## config.mk

```make
export PLATFORM = asap7
export DESIGN_NAME = pipeline_hazard_ctrl_flat
export DESIGN_NICKNAME = d
export VERILOG_FILES = /design/src/rtl/pipeline_hazard_ctrl_if.sv /design/src/rtl/pipeline_hazard_ctrl.sv /design/src/flat_wrapper.sv
export SDC_FILE = /design/constraint.sdc
export NUM_CORES = 1
export LEC_CHECK = 0
export BUFFER_PORTS_ARGS = -buffer_cell BUFx4_ASAP7_75t_R
export CORE_MARGIN = 2
export CORE_UTILIZATION = 35
export CORNER = BC
export CTS_CLUSTER_SIZE = 24
export DETAILED_ROUTE_END_ITERATION = 6
export PLACE_DENSITY = 0.74
export SLEW_MARGIN = 40
export SYNTH_ARGS = -nofsm -noshare
export SYNTH_HDL_FRONTEND = slang
export SYNTH_SLANG_ARGS = --single-unit
```

## constraint.sdc

```tcl
# times in ps, capacitances in fF
create_clock -name clk -period 200 [get_ports clk]
set_input_delay 10 -clock clk [delete_from_list [all_inputs] [get_ports clk]]
set_output_delay 10 -clock clk [all_outputs]
set_load 10 [all_outputs]
```

## src/rtl/pipeline_hazard_ctrl_if.sv

```systemverilog
// Hazard inputs and pipeline-register write/bubble controls exchanged between
// the datapath (master) and the hazard controller (slave).
interface pipeline_hazard_ctrl_if #(
   parameter int REG_ADDR_W = 5,
   parameter int CNT_W      = 32
);
   logic [REG_ADDR_W-1:0] id_rs1;
   logic [REG_ADDR_W-1:0] id_rs2;
   logic                  id_use_rs1;
   logic                  id_use_rs2;
   logic [REG_ADDR_W-1:0] ex_rd;
   logic                  ex_mem_read;
   logic                  ex_branch_taken;
   logic                  mem_active;
   logic                  mem_ready;
   logic                  pc_we;
   logic                  ifid_we;
   logic                  ifid_empty;
   logic                  idex_we;
   logic                  idex_empty;
   logic                  exmem_we;
   logic                  exmem_empty;
   logic                  memwb_we;
   logic                  memwb_empty;
   logic                  fault;
   logic [1:0]            hazard_state;
   logic [CNT_W-1:0]      stall_cycles;
   logic [CNT_W-1:0]      flush_count;

   modport master (
      output id_rs1, id_rs2, id_use_rs1, id_use_rs2, ex_rd, ex_mem_read,
             ex_branch_taken, mem_active, mem_ready,
      input  pc_we, ifid_we, ifid_empty, idex_we, idex_empty, exmem_we,
             exmem_empty, memwb_we, memwb_empty, fault, hazard_state,
             stall_cycles, flush_count
   );

   modport slave (
      input  id_rs1, id_rs2, id_use_rs1, id_use_rs2, ex_rd, ex_mem_read,
             ex_branch_taken, mem_active, mem_ready,
      output pc_we, ifid_we, ifid_empty, idex_we, idex_empty, exmem_we,
             exmem_empty, memwb_we, memwb_empty, fault, hazard_state,
             stall_cycles, flush_count
   );
endinterface

```

## src/rtl/pipeline_hazard_ctrl.sv

```systemverilog
// Stall/flush controller for the 5-stage pipeline: load-use, taken branch and memory wait
// with timeout-to-fault. Performance counters are built only when HAZARD_PERF_EN is defined.
module pipeline_hazard_ctrl #(
   parameter int REG_ADDR_W     = 5,
   parameter int TIMEOUT_CYCLES = 16,
   parameter int CNT_W          = 32
) (
   input  logic                 clk,
   input  logic                 rst,
   pipeline_hazard_ctrl_if.slave hz
);
   localparam int WCNT_W = $clog2(TIMEOUT_CYCLES + 1);

   typedef enum logic [1:0] {
      ST_RUN      = 2'd0,
      ST_MEM_WAIT = 2'd1,
      ST_FAULT    = 2'd2
   } state_t;

   state_t                state_r;
   state_t                state_nxt_s;
   logic [WCNT_W-1:0]     wait_cnt_r;
   logic [WCNT_W-1:0]     wait_cnt_nxt_s;
   logic [REG_ADDR_W-1:0] ex_rd_s;
   logic                  load_use_s;
   logic                  mem_stall_s;
   logic                  branch_act_s;
   logic                  pc_we_s, ifid_we_s, ifid_empty_s, idex_we_s, idex_empty_s;
   logic                  exmem_we_s, exmem_empty_s, memwb_we_s, memwb_empty_s;
   logic                  fault_s;

   assign ex_rd_s     = hz.ex_rd;
   assign load_use_s  = hz.ex_mem_read & (ex_rd_s != {REG_ADDR_W{1'b0}}) &
                        ((hz.id_use_rs1 & (hz.id_rs1 == ex_rd_s)) |
                         (hz.id_use_rs2 & (hz.id_rs2 == ex_rd_s)));
   assign mem_stall_s = hz.mem_active & ~hz.mem_ready;

   // State and wait counter register
   always_ff @(posedge clk or posedge rst) begin
      if (rst) begin
         state_r    <= ST_RUN;
         wait_cnt_r <= {WCNT_W{1'b0}};
      end else begin
         state_r    <= state_nxt_s;
         wait_cnt_r <= wait_cnt_nxt_s;
      end
   end

   // Next state and Mealy pipeline controls; reset forces every control low
   always_comb begin
      state_nxt_s    = state_r;
      wait_cnt_nxt_s = wait_cnt_r;
      pc_we_s        = 1'b1;
      ifid_we_s      = 1'b1;
      ifid_empty_s   = 1'b0;
      idex_we_s      = 1'b1;
      idex_empty_s   = 1'b0;
      exmem_we_s     = 1'b1;
      exmem_empty_s  = 1'b0;
      memwb_we_s     = 1'b1;
      memwb_empty_s  = 1'b0;
      fault_s        = 1'b0;
      branch_act_s   = 1'b0;
      if (rst) begin
         state_nxt_s    = ST_RUN;
         wait_cnt_nxt_s = {WCNT_W{1'b0}};
         pc_we_s        = 1'b0;
         ifid_we_s      = 1'b0;
         idex_we_s      = 1'b0;
         exmem_we_s     = 1'b0;
         memwb_we_s     = 1'b0;
      end else begin
         case (state_r)
            ST_RUN, ST_MEM_WAIT: begin
               if (mem_stall_s) begin
                  pc_we_s       = 1'b0;
                  ifid_we_s     = 1'b0;
                  idex_we_s     = 1'b0;
                  exmem_we_s    = 1'b0;
                  memwb_empty_s = 1'b1;
                  if (state_r == ST_RUN) begin
                     state_nxt_s    = ST_MEM_WAIT;
                     wait_cnt_nxt_s = {{(WCNT_W-1){1'b0}}, 1'b1};
                  end else if (wait_cnt_r == WCNT_W'(TIMEOUT_CYCLES)) begin
                     state_nxt_s = ST_FAULT;
                  end else begin
                     wait_cnt_nxt_s = wait_cnt_r + {{(WCNT_W-1){1'b0}}, 1'b1};
                  end
               end else begin
                  // Frozen EX/ID contents are re-evaluated here on release
                  state_nxt_s    = ST_RUN;
                  wait_cnt_nxt_s = {WCNT_W{1'b0}};
                  if (hz.ex_branch_taken) begin
                     ifid_empty_s = 1'b1;
                     idex_empty_s = 1'b1;
                     branch_act_s = 1'b1;
                  end else if (load_use_s) begin
                     pc_we_s      = 1'b0;
                     ifid_we_s    = 1'b0;
                     idex_empty_s = 1'b1;
                  end else begin
                     branch_act_s = 1'b0;
                  end
               end
            end
            ST_FAULT: begin
               pc_we_s    = 1'b0;
               ifid_we_s  = 1'b0;
               idex_we_s  = 1'b0;
               exmem_we_s = 1'b0;
               memwb_we_s = 1'b0;
               fault_s    = 1'b1;
            end
            default: begin
               state_nxt_s    = ST_RUN;
               wait_cnt_nxt_s = {WCNT_W{1'b0}};
               pc_we_s        = 1'b0;
               ifid_we_s      = 1'b0;
               idex_we_s      = 1'b0;
               exmem_we_s     = 1'b0;
               memwb_we_s     = 1'b0;
            end
         endcase
      end
   end

   assign hz.pc_we        = pc_we_s;
   assign hz.ifid_we      = ifid_we_s;
   assign hz.ifid_empty   = ifid_empty_s;
   assign hz.idex_we      = idex_we_s;
   assign hz.idex_empty   = idex_empty_s;
   assign hz.exmem_we     = exmem_we_s;
   assign hz.exmem_empty  = exmem_empty_s;
   assign hz.memwb_we     = memwb_we_s;
   assign hz.memwb_empty  = memwb_empty_s;
   assign hz.fault        = fault_s;
   assign hz.hazard_state = state_r;

`ifdef HAZARD_PERF_EN
   logic [CNT_W-1:0] stall_cycles_r;
   logic [CNT_W-1:0] flush_count_r;

   // Saturating stall-cycle and flush counters
   always_ff @(posedge clk or posedge rst) begin
      if (rst) begin
         stall_cycles_r <= {CNT_W{1'b0}};
         flush_count_r  <= {CNT_W{1'b0}};
      end else begin
         if ((state_r != ST_FAULT) && !pc_we_s && (stall_cycles_r != {CNT_W{1'b1}})) begin
            stall_cycles_r <= stall_cycles_r + {{(CNT_W-1){1'b0}}, 1'b1};
         end else begin
            stall_cycles_r <= stall_cycles_r;
         end
         if (branch_act_s && (flush_count_r != {CNT_W{1'b1}})) begin
            flush_count_r <= flush_count_r + {{(CNT_W-1){1'b0}}, 1'b1};
         end else begin
            flush_count_r <= flush_count_r;
         end
      end
   end

   assign hz.stall_cycles = stall_cycles_r;
   assign hz.flush_count  = flush_count_r;
`else
   assign hz.stall_cycles = {CNT_W{1'b0}};
   assign hz.flush_count  = {CNT_W{1'b0}};
`endif
endmodule
```

## src/flat_wrapper.sv

```systemverilog
// flat-port wrapper written by rule: the top's interface ports become plain ports
module pipeline_hazard_ctrl_flat 
#(
   parameter int REG_ADDR_W     = 5,
   parameter int TIMEOUT_CYCLES = 16,
   parameter int CNT_W          = 32
)
  (clk, rst, hz_id_rs1, hz_id_rs2, hz_id_use_rs1, hz_id_use_rs2, hz_ex_rd, hz_ex_mem_read, hz_ex_branch_taken, hz_mem_active, hz_mem_ready, hz_pc_we, hz_ifid_we, hz_ifid_empty, hz_idex_we, hz_idex_empty, hz_exmem_we, hz_exmem_empty, hz_memwb_we, hz_memwb_empty, hz_fault, hz_hazard_state, hz_stall_cycles, hz_flush_count);
  pipeline_hazard_ctrl_if #(.REG_ADDR_W(REG_ADDR_W), .CNT_W(CNT_W)) hz_i ();
  input  logic clk;
  input  logic rst;
  input wire logic [$bits(hz_i.id_rs1)-1:0] hz_id_rs1;
  input wire logic [$bits(hz_i.id_rs2)-1:0] hz_id_rs2;
  input wire logic [$bits(hz_i.id_use_rs1)-1:0] hz_id_use_rs1;
  input wire logic [$bits(hz_i.id_use_rs2)-1:0] hz_id_use_rs2;
  input wire logic [$bits(hz_i.ex_rd)-1:0] hz_ex_rd;
  input wire logic [$bits(hz_i.ex_mem_read)-1:0] hz_ex_mem_read;
  input wire logic [$bits(hz_i.ex_branch_taken)-1:0] hz_ex_branch_taken;
  input wire logic [$bits(hz_i.mem_active)-1:0] hz_mem_active;
  input wire logic [$bits(hz_i.mem_ready)-1:0] hz_mem_ready;
  output wire logic [$bits(hz_i.pc_we)-1:0] hz_pc_we;
  output wire logic [$bits(hz_i.ifid_we)-1:0] hz_ifid_we;
  output wire logic [$bits(hz_i.ifid_empty)-1:0] hz_ifid_empty;
  output wire logic [$bits(hz_i.idex_we)-1:0] hz_idex_we;
  output wire logic [$bits(hz_i.idex_empty)-1:0] hz_idex_empty;
  output wire logic [$bits(hz_i.exmem_we)-1:0] hz_exmem_we;
  output wire logic [$bits(hz_i.exmem_empty)-1:0] hz_exmem_empty;
  output wire logic [$bits(hz_i.memwb_we)-1:0] hz_memwb_we;
  output wire logic [$bits(hz_i.memwb_empty)-1:0] hz_memwb_empty;
  output wire logic [$bits(hz_i.fault)-1:0] hz_fault;
  output wire logic [$bits(hz_i.hazard_state)-1:0] hz_hazard_state;
  output wire logic [$bits(hz_i.stall_cycles)-1:0] hz_stall_cycles;
  output wire logic [$bits(hz_i.flush_count)-1:0] hz_flush_count;
  assign hz_i.id_rs1 = hz_id_rs1;
  assign hz_i.id_rs2 = hz_id_rs2;
  assign hz_i.id_use_rs1 = hz_id_use_rs1;
  assign hz_i.id_use_rs2 = hz_id_use_rs2;
  assign hz_i.ex_rd = hz_ex_rd;
  assign hz_i.ex_mem_read = hz_ex_mem_read;
  assign hz_i.ex_branch_taken = hz_ex_branch_taken;
  assign hz_i.mem_active = hz_mem_active;
  assign hz_i.mem_ready = hz_mem_ready;
  assign hz_pc_we = hz_i.pc_we;
  assign hz_ifid_we = hz_i.ifid_we;
  assign hz_ifid_empty = hz_i.ifid_empty;
  assign hz_idex_we = hz_i.idex_we;
  assign hz_idex_empty = hz_i.idex_empty;
  assign hz_exmem_we = hz_i.exmem_we;
  assign hz_exmem_empty = hz_i.exmem_empty;
  assign hz_memwb_we = hz_i.memwb_we;
  assign hz_memwb_empty = hz_i.memwb_empty;
  assign hz_fault = hz_i.fault;
  assign hz_hazard_state = hz_i.hazard_state;
  assign hz_stall_cycles = hz_i.stall_cycles;
  assign hz_flush_count = hz_i.flush_count;
  pipeline_hazard_ctrl #(.REG_ADDR_W(REG_ADDR_W), .TIMEOUT_CYCLES(TIMEOUT_CYCLES), .CNT_W(CNT_W)) u_core (.clk(clk), .rst(rst), .hz(hz_i));
endmodule
```

==> Word level (Yosys, flattened, before mapping) <==
Cells that the tools add are included.
{ "classes": {"add_sub_neg": 1, "eq_ne": 8, "mux": 34, "n_bitwise": 7, "reduce_logical": 5} }
{ "op_table": {"columns": ["operator", "count"], "rows": [
  ["2-to-1 mux 1 bit", 24],
  ["2-to-1 mux 5 bit", 4],
  ["== test 5 bit", 2],
  ["inequality test 5 bit (second input constant)", 2],
  ["one-hot mux 5 bit (2 select lines)", 1],
  ["2-to-1 mux 2 bit", 4],
  ["adder 5 x 1 -> 5 bit (second input constant)", 1],
  ["AND 1 bit", 5],
  ["== test 5 bit (second input constant)", 1],
  ["nonzero test 5 bit", 1],
  ["one-hot mux 2 bit (2 select lines)", 1],
  ["AND reduction 2 bit", 2],
  ["== test 2 x 1 -> 1 bit (second input constant)", 1],
  ["== test 2 bit (second input constant)", 1],
  ["logical NOT 2 bit", 1],
  ["inequality test 2 bit (second input constant)", 1],
  ["OR reduction 2 bit", 1],
  ["NOT 1 bit", 1],
  ["bitwise OR 1 bit", 1]
]} }
{ "totals": {"regBits": 7, "input_bits": 23, "output_inout_bits": 76} }

==> Longest topological paths before layout <==
Gate-level depths: netlist of run 1.
{ "logic_depth": {"word_depth": 9, "depth_mapped": 6} }

==> Worst setup path after synthesis of run 1 <==
No wires, ideal clock.
{ "synth_timing": {"path_type": "reg-to-reg", "startpoint": "register u_core.state_r[1] (netlist: u_core.hz.hazard_state[1])", "endpoint": "register u_core.wait_cnt_r[3]", "arrival_ps": 186.2, "t_required_ps": 185.3, "slack_ps": -0.9, "path_stages_with_launch": 7, "path_buffers": 1, "path_cell_list": "DFFASRHQNx1 -> INVx1 -> AND3x2 -> AO21x1 -> BUFx6f -> AO21x1 -> OA21x2"} }
{ "synth_via": {"elab_chain_len": 5, "word_cells_on_any_way": 11} }
{ "synth_lines": {"columns": ["item", "line_no", "text"], "rows": [
  ["from (decl)", "pipeline_hazard_ctrl.sv:20", "state_t state_r;"],
  ["from (signal assigned)", "pipeline_hazard_ctrl.sv:44", "state_r <= state_nxt_s;"],
  ["logical NOT 2 bit", "pipeline_hazard_ctrl.sv:73, pipeline_hazard_ctrl.sv:81", null],
  ["2-to-1 mux 5 bit", "pipeline_hazard_ctrl.sv:81", "if (state_r == ST_RUN) begin"],
  ["2-to-1 mux 5 bit", "pipeline_hazard_ctrl.sv:75", "if (mem_stall_s) begin"],
  ["one-hot mux 5 bit (2 select lines)", "pipeline_hazard_ctrl.sv:73", "case (state_r)"],
  ["2-to-1 mux 5 bit", "pipeline_hazard_ctrl.sv:64", "if (rst) begin"],
  ["to (signal assigned)", "pipeline_hazard_ctrl.sv:42", "wait_cnt_r <= {WCNT_W{1'b0}};"],
  ["to (signal assigned)", "pipeline_hazard_ctrl.sv:45", "wait_cnt_r <= wait_cnt_nxt_s;"],
  ["to (decl)", "pipeline_hazard_ctrl.sv:22", "logic [WCNT_W-1:0] wait_cnt_r;"]
]} }
Parallel ways exist; a longest one is shown, timed or not.
A chain may end at the register's enable or synchronous reset.

==> Worst setup path in the final report of run 1 <==
{ "layout_timing": {"startpoint": "register u_core.state_r[1] (netlist: u_core.hz.hazard_state[1])", "endpoint": "output port hz_ifid_we"} }
{ "layout_via": {"elab_chain_len": 4, "word_cells_on_any_way": 5} }
{ "layout_lines": {"columns": ["item", "line_no", "text"], "rows": [
  ["== test 2 x 1 -> 1 bit / logical NOT 2 bit (equally long branches)", "pipeline_hazard_ctrl.sv:73", null],
  ["OR reduction 2 bit (*)", "pipeline_hazard_ctrl.sv:73", null],
  ["2-to-1 mux 1 bit (*)", "pipeline_hazard_ctrl.sv:73", null],
  ["2-to-1 mux 1 bit (*)", "pipeline_hazard_ctrl.sv:64", null],
  ["to (decl)", "flat_wrapper.sv:22", "output wire logic [$bits(hz_i.ifid_we)-1:0] hz_ifid_we;"]
]} }
Every way passes the cells marked *; elsewhere a longest branch is shown, timed or not.

==> flow_summary.json, run 1 <==
{
  "yosys_register_bits": 7,
  "synth_top_area_share": 0.346,
  "finalCriticalPeriod_ps": 173,
  "syn_avg_cell_area_um2": 0.102,
  "die_w_um": 10.3,
  "dpl.hpwl_um": 372,
  "vias": 985,
  "synth_area_leaders": "BUFx2, DFFASRHQNx1, XNOR2x2",
  "grt_start_max_net_pins": 11,
  "first_global_vias": 1030,
  "drtAntennaViolNets": 0,
  "wire_per_inst_um": 1.75,
  "antennaDiodeCount": 0,
  "dieArea_um2": 107,
  "start_util": 0.379,
  "num_rows": 22,
  "vias_per_cell": 4.42,
  "cts_inserted_buffers": 3,
  "h-tree-depth": 1,
  "comb_power_share": 0.683,
  "cts_tree": "built",
  "relSlewSlack": 0.869,
  "pin_count": 99,
  "pwr-share-seq": 0.128,
  "cts_setup_buffers": 0,
  "switching_share": 0.613,
  "critical_path_class": "flop to primary output",
  "clkPwrFrac": 0.189,
  "grt_usage": 0.0431,
  "leakagePower_nw": 8.83,
  "finalSetupViolCount": 0,
  "min-delay-path-class": "primary input to asynchronous set/reset pin",
  "synth_common_cells": "BUFx2, XNOR2x2, INVx1, OA21x2, DFFASRHQNx1",
  "area_growth_pct": 22.2,
  "drc": 0,
  "cp-end-kind": "primary output",
  "total_power_uw": 243,
  "grt_use_m4": 0.0303,
  "clock_latency_ps": 28,
  "rsz0062_at_grt": "false",
  "ctsLongestPathBuffers": 2,
  "place.gp.congestion": 0.494,
  "slew_violations": 0,
  "final_nets": 203,
  "grt_use_m2": 0.0693,
  "clock-sinks": 7,
  "m3_usage": 0.0684,
  "fin_skew_ps": 1.88,
  "drv_cap": 0,
  "tns_ps": 0,
  "drt_pass1_iterations": 2,
  "cp-start-kind": "flop",
  "ys.flop_type": "DFFASRHQNx1",
  "grt_overflow_total": 0,
  "netSwitchingPower_uw": 149,
  "finalCritPeriodShare": 0.867,
  "utilization": 0.463,
  "critPathArrivalTime_ps": 164,
  "p_int_uw": 94.1,
  "worst_pin_slew_ps": 41.9,
  "syn-cell-area_um2": 14.1,
  "drive_gt1_frac": 0.402,
  "ys_seq_area_frac": 0.188,
  "ys_warn_count": 1,
  "async_flop_share": 1.00,
  "status": "completed",
  "vdd_ir_drop_max_mv": 2.08,
  "r2r_cells": 5,
  "clkTransAtPathRegs_ps": 11,
  "syn_inst": 138,
  "hold_ws_ps": 12.0,
  "grt_pass1_wl_um": 575,
  "hold_viol": 0,
  "worst-r2r-setup-slack_ps": 28,
  "yosysMostFrequentCell": "BUFx2",
  "drt-total-wl_um": 390,
  "rr_startpoint": "u_core.hz.hazard_state[0]",
  "max_freq_mhz": 5760,
  "clockRootBuffer": "BUFx2",
  "drtIter0Drc": 6,
  "timing.rr.end": "u_core.wait_cnt_r[3]",
  "power_density_nw_per_um2": 14100,
  "core_um2": 37.2,
  "grt.busiest_layer": "M2",
  "yosysUniqueCellTypes": 27,
  "die_h_um": 10.3,
  "port_buffers": 33,
  "yosys.area.top_type": "BUFx2",
  "crit_path_max_fanout": 5,
  "required_ps": 190
}
-- sequential cells by signal, indices dropped and copies added (netlist names) --
name and flops:
u_core.hz.hazard_state 2, u_core.wait_cnt_r 5
-- cell usage in the layout (no fill, tap or decap) --
cell type	Yosys	final
NAND3x1	1	1
AND3x1	3	3
AND2x2	5	5
OAI21x1	1	1
TIEHIx1	1	7
OA21x2	8	8
AND2x4	1	1
AO21x1	5	5
OR4x1	1	1
AND4x1	2	2
INVx3	2	2
AND5x1	1	1
AO22x1	1	1
NOR2x1	1	1
XNOR2x2	10	10
AO21x2	2	2
DFFASRHQNx1	7	7
TIELOx1	1	65
BUFx3	1	1
BUFx4	0	33
BUFx2	67	6
OR2x2	1	1
AND5x2	1	1
AND3x2	1	1
OR3x1	2	2
INVx1	8	7
INVx2	0	1
NAND2x1	3	3
-- worst max-delay path by stage --
stage                                end                      start  slack, ps
floorplan                       hz_pc_we  u_core.hz.hazard_state[1]          7
global placement    u_core.wait_cnt_r[3]  u_core.hz.hazard_state[0]         34
detailed placement  u_core.wait_cnt_r[3]  u_core.hz.hazard_state[0]         29
CTS                           hz_ifid_we  u_core.hz.hazard_state[1]         25
global route                    hz_pc_we  u_core.hz.hazard_state[1]         22
finish                        hz_ifid_we  u_core.hz.hazard_state[1]         27
-- power by group through the flow --
| stage | clock (mW) | combinational (mW) | sequential [mW] |
|---|---|---|---|
| 2_1_floorplan | 0 | 0.166 | 0.0317 |
| 3_3_place_gp | 0 | 0.163 | 0.0318 |
| 3_5_place_dp | 0 | 0.163 | 0.0318 |
| 4_1_cts | 0.0463 | 0.164 | 0.0312 |
| 5_1_grt | 0.0486 | 0.171 | 0.0312 |
| 6_report | 0.0458 | 0.166 | 0.0312 |
-- routing by layer --
metal | wire [um] | vias to the layer above
M1 | - | 379
M2 | 122 | 439
M3 | 147 | 110
M4 | 50 | 57
M5 | 71 | 0
M6 | 0 | 0
M7 | 0 | -
-- critical path: stages (launching register included) --
cell,delay [ps]
DFFASRHQNx1,50
AND2x2,20
OA21x2,21
OA21x2,18
BUFx4,25
-- metrics by stage --
stage / setup slack (ps) / cell area [um^2] / cells
final: 26.5 / 17.2 / 223
after floorplan: 6.74 / 17.2 / 208
after CTS: 25.4 / 17.2 / 223
after detailed placement: 29.4 / 16.8 / 217
after global placement: 34.1 / 16.8 / 217
after global routing: 21.9 / 17.2 / 223
-- area by class of cell --
class	count	area [um^2]
tie cells	72	3.15
flip-flops and latches	7	2.65
well taps	44	1.28
inverters	10	0.510
repair buffers	36	3.60
fillers	218	20.0
multi-input cells	50	5.74
clock buffers	4	0.292
-- kinds of logic (layout without fill, tap and decap cells) --
group,after synthesis,count (layout),share of synthesized area
AND/OR/NAND/NOR,23,23,0.173
buffers and inverters,79,50,0.398
XOR/XNOR,10,10,0.114
AO/OA/AOI/OAI,17,17,0.121
flip-flops,7,7,0.188
other,2,72,0.00620
-- what timing repair did --
action | CTS | global route
setup endpoints to repair | 0 | 0
hold endpoints to repair | 7 | 0
resized for setup | 0 | 0
hold buffers | 2 | 0
Power figures use the tool's default switching activity.
==> run 2: changes to the inputs <==
Settings changed: CORE_UTILIZATION 35 to 40, GPL_ROUTABILITY_DRIVEN from default to 0, PLACE_DENSITY 0.74 to 0.82.
==> run 2 against run 1 <==
Sequential share of layout area increased by 0.052 points. Non-clock buffer count did not move. Via count up 1.5%. Clock skew shrank 0.32 ps. Sequential power barely moved. Largest power group unchanged.
==> flow_summary.json, run 2 (synthesized netlist as in run 1, its figures left out) <==
{
  "netSwitchingPower_uw": 149,
  "wl_m2_um": 114,
  "required_ps": 190,
  "relSlewSlack": 0.874,
  "worst_pin_slew_ps": 40.3,
  "crit_path_max_fanout": 5,
  "drt_pass1_iterations": 3,
  "tns_ps": 0,
  "crit_top_cell": "OA21x2",
  "wl_m3_um": 148,
  "slew_violations": 0,
  "critical_path_class": "flop to primary output",
  "drtIter0Drc": 5,
  "grt_overflow_total": 0,
  "final_cell_mix": "TIELOx1, BUFx4, XNOR2x2",
  "total_power_uw": 243,
  "largest_reg_flops": 5,
  "setup_ws_ps": 27.6,
  "top_register": "u_core.wait_cnt_r",
  "hold_viol": 0,
  "slowest_delay_ps": 50,
  "dieArea_um2": 98.7,
  "final_cells": 221,
  "vdd_ir_drop_max_mv": 5.84,
  "dpl.hpwl_um": 370,
  "drive_gt1_frac": 0.402,
  "pwr-share-seq": 0.128,
  "wire_per_inst_um": 1.74,
  "die_h_um": 9.94,
  "vias": 1000,
  "core_um2": 33.1,
  "max_freq_mhz": 5800,
  "drt-total-wl_um": 384,
  "num_rows": 21,
  "cp-end-kind": "primary output",
  "start_util": 0.426,
  "num-fill-cells": 203,
  "final_nets": 203,
  "rsz0062_at_grt": "false",
  "leakagePower_nw": 8.83,
  "ctsLongestPathBuffers": 2,
  "clkTransAtPathRegs_ps": 11,
  "clock_latency_ps": 28,
  "clkPwrFrac": 0.191,
  "grt_usage": 0.0461,
  "antennaDiodeCount": 0,
  "p_int_uw": 94.1,
  "fin_skew_ps": 1.57,
  "area_growth_pct": 21.8,
  "h-tree-depth": 1,
  "cts.repair.resized": 0,
  "layout_commonest_cell": "TIELOx1",
  "clock-sinks": 7,
  "comb_power_share": 0.682,
  "placedCellCount": 215,
  "grt_start_max_net_pins": 11,
  "power_density_nw_per_um2": 14200,
  "die_w_um": 9.94,
  "finalSetupViolCount": 0,
  "first_global_vias": 1052,
  "pre_cts_ws_ps": 31.5,
  "finalCriticalPeriod_ps": 172,
  "crit_chain": "AND2x2, OA21x2, OA21x2, BUFx4",
  "vias_per_cell": 4.52,
  "hold_ws_ps": 12.1,
  "switching_share": 0.614,
  "cp_slowest_cell": "DFFASRHQNx1",
  "cp-start-kind": "flop",
  "m4RoutedLength_um": 55,
  "min-delay-path-class": "primary input to asynchronous set/reset pin",
  "drc": 0,
  "cts_inserted_buffers": 3,
  "finalCritPeriodShare": 0.862,
  "critPathArrivalTime_ps": 162,
  "drtAntennaViolNets": 0,
  "grt_pass1_wl_um": 572,
  "clockRootBuffer": "BUFx2",
  "drv_cap": 0,
  "port_buffers": 33,
  "status": "completed",
  "cts_tree": "built",
  "pin_count": 99
}
-- run 2: cell counts in the layout (fill, tap and decap cells not counted) --
No cell type changed its count.
-- run 2: timing repair --
| item | in CTS | in global routing |
|---|---|---|
| setup buffers | 0 | 0 |
| hold endpoints to repair | 7 | 0 |
| hold buffers | 2 | 0 |
-- run 2: layer usage --
layer / GRT usage / share of wire
M7: 0 / 0
M6: 0 / 0
M5: 0.0467 / 0.17
M4: 0.0295 / 0.14
M3: 0.0776 / 0.39
M2: 0.0784 / 0.30
-- run 2: path summary, 6_finish.rpt --
kind                                           start                         to  slack, ps  cells after the start
min                                              rst  u_core.hz.hazard_state[1]         12                      4
min in group clk                       hz_mem_active  u_core.hz.hazard_state[0]         15                      3
max in group asynchronous                        rst       u_core.wait_cnt_r[2]        174                      4
max                        u_core.hz.hazard_state[1]                 hz_ifid_we         28                      4
min reg2reg                     u_core.wait_cnt_r[4]       u_core.wait_cnt_r[4]         53                      2
max reg2reg                u_core.hz.hazard_state[0]       u_core.wait_cnt_r[3]         30                      5
-- run 2: critical path: cells and delay by family, from the launching register on --
family	cells	cell delay [ps]
AO/OA/AOI/OAI	2	38
buffers and inverters	1	25
AND/OR/NAND/NOR	1	20
flip-flops	1	50
-- run 2: stage by stage --
step	utilization	area, um^2
after floorplan	-	17.2
after global placement	0.506	16.7
after CTS	0.519	17.2
after detailed placement	0.506	16.7
after global routing	0.519	17.2
final	0.519	17.2
-- run 2: area by class of cell --
type,count,area (um^2),area share
clock buffers,4,0.292,0.0170
flip-flops and latches,7,2.65,0.154
tie cells,72,3.15,0.183
multi-input cells,50,5.74,0.334
well taps,42,1.22,0.0713
inverters,10,0.510,0.0297
repair buffers,36,3.60,0.210
-- run 2: power groups by stage --
stage,registers (mW),logic (mW),clock network [mW]
2_1_floorplan,0.0317,0.166,0
3_3_place_gp,0.0318,0.163,0
3_5_place_dp,0.0318,0.163,0
4_1_cts,0.0311,0.164,0.0460
5_1_grt,0.0312,0.170,0.0484
6_report,0.0311,0.166,0.0464
==> run 3: changes to the inputs <==
Settings changed: BUFFER_PORTS_ARGS -buffer_cell BUFx4_ASAP7_75t_R to -buffer_cell BUFx2_ASAP7_75t_R, RECOVER_POWER from default to 25.
==> run 3 against run 2 <==
Sequential power about the same. First-iteration DRC count shrank 20%. Final area down 5.8%. Critical path depth up 4.
==> flow_summary.json, run 3 (synthesized netlist as in run 1, its figures left out) <==
{
  "grt_usage": 0.0444,
  "final_nets": 203,
  "clkTransAtPathRegs_ps": 11,
  "worst_pin_slew_ps": 57.3,
  "timing.critical_path.buf_inv": 5,
  "drt-total-wl_um": 381,
  "drtAntennaViolNets": 0,
  "finalCriticalPeriod_ps": 174,
  "h-tree-depth": 1,
  "core_um2": 33.1,
  "comb_power_share": 0.671,
  "grt_overflow_total": 0,
  "num-fill-cells": 209,
  "netSwitchingPower_uw": 149,
  "r2r_cells": 5,
  "utilization": 0.489,
  "slew_violations": 0,
  "leakagePower_nw": 7.74,
  "final_cell_mix": "TIELOx1, BUFx2, XNOR2x2",
  "grt.busiest_layer": "M3",
  "finalCritPeriodShare": 0.871,
  "tns_ps": 0,
  "cp-end-kind": "primary output",
  "critPathArrivalTime_ps": 164,
  "largest_reg_flops": 5,
  "pin_count": 99,
  "worst-r2r-setup-slack_ps": 29,
  "num_rows": 21,
  "top_register": "u_core.wait_cnt_r",
  "crit_chain": "BUFx2, BUFx2, BUFx2, INVx1, AND2x2, OA21x2, OA21x2, BUFx2",
  "cts_setup_buffers": 0,
  "wire_per_inst_um": 1.72,
  "port_buffers": 33,
  "drtIter0Drc": 4,
  "clock_latency_ps": 27,
  "start_util": 0.426,
  "vias": 1014,
  "ctsLongestPathBuffers": 2,
  "cp_slowest_cell": "INVx1",
  "rsz0062_at_grt": "false",
  "hold_viol": 0,
  "layout_commonest_cell": "TIELOx1",
  "drc": 0,
  "pwr-share-seq": 0.133,
  "switching_share": 0.634,
  "clockRootBuffer": "BUFx2",
  "antennaDiodeCount": 0,
  "clkPwrFrac": 0.196,
  "grt_start_max_net_pins": 11,
  "first_global_vias": 1042,
  "dieArea_um2": 98.7,
  "min_to": "u_core.hz.hazard_state[0]",
  "cts_tree": "built",
  "required_ps": 190,
  "holdPathStages": 3,
  "min-delay-path-class": "primary input to flop",
  "hold_start": "hz_mem_active",
  "cts_inserted_buffers": 3,
  "drt_pass1_iterations": 2,
  "critical_path_class": "primary input to primary output",
  "rr_startpoint": "u_core.hz.hazard_state[0]",
  "dpl.hpwl_um": 364,
  "finalSetupViolCount": 0,
  "vdd_ir_drop_max_mv": 5.72,
  "grt_pass1_wl_um": 556,
  "grt_use_m4": 0.0316,
  "cp-start-kind": "primary input",
  "die_h_um": 9.94,
  "clock-sinks": 7,
  "slowest_delay_ps": 26,
  "drive_gt1_frac": 0.397,
  "m3_usage": 0.0761,
  "crit_path_max_fanout": 10,
  "power_density_nw_per_um2": 14500,
  "status": "completed",
  "area_growth_pct": 14.8,
  "grt_use_m2": 0.0701,
  "relSlewSlack": 0.821,
  "die_w_um": 9.94,
  "crit_top_cell": "BUFx2",
  "drv_cap": 0,
  "fin_skew_ps": 1.33,
  "max_freq_mhz": 5740,
  "p_int_uw": 85.6,
  "timing.rr.end": "u_core.wait_cnt_r[1]",
  "vias_per_cell": 4.59,
  "cpLargestDelayFamily": "buffers and inverters"
}
-- run 3: metrics by stage --
stage                     worst slack, ps  instance area, um^2  total power, mW  std cells  hold slack (ps)
after global routing                 18.6                 16.2            0.241        221             10.9
after detailed placement             30.4                 15.8            0.186        215             19.4
final                                25.7                 16.2            0.234        221             10.9
after global placement               34.0                 15.8            0.186        215             19.3
after floorplan                      6.74                 17.2            0.198        208            0.939
after CTS                            25.6                 16.2            0.233        221             6.82
-- run 3: worst max-delay path by stage --
stage                              startpoint                   end  cells after the start
global route                              rst            hz_ifid_we                      8
finish                                    rst            hz_ifid_we                      8
detailed placement  u_core.hz.hazard_state[0]  u_core.wait_cnt_r[1]                      5
floorplan           u_core.hz.hazard_state[1]              hz_pc_we                      4
global placement    u_core.hz.hazard_state[0]  u_core.wait_cnt_r[3]                      5
CTS                 u_core.hz.hazard_state[1]            hz_ifid_we                      4
-- run 3: worst reg2reg max path, stage by stage (launching register included) --
cell         delay [ps]
DFFASRHQNx1          52
INVx3                10
AND5x2               34
AO21x1               29
AO21x1               17
AO21x2               15
-- run 3: repair_timing --
item                      4_1_cts  5_1_grt
hold buffers                    2        0
hold endpoints to repair        7        0
gates resized for setup         0        0
-- run 3: cell type report --
class	count	area [um^2]	area share
Tap cell	42	1.22	0.0757
Inverter	10	0.481	0.0297
Timing Repair Buffer	36	2.64	0.163
Clock buffer	4	0.292	0.0180
Multi-Input combinational cell	50	5.74	0.355
Tie cell	72	3.15	0.195
Sequential cell	7	2.65	0.164
-- run 3: power groups by stage --
stage,clock network [mW],registers (mW),logic (mW)
5_1_grt,0.0478,0.0312,0.162
3_3_place_gp,0,0.0318,0.154
2_1_floorplan,0,0.0317,0.166
3_5_place_dp,0,0.0318,0.155
6_report,0.0458,0.0311,0.157
4_1_cts,0.0459,0.0312,0.156
-- run 3: routing by layer --
metal	vias up	wire [um]
M5	0	64
M4	62	53
M3	121	148
M1	379	-
M2	452	115
M7	-	0
M6	0	0
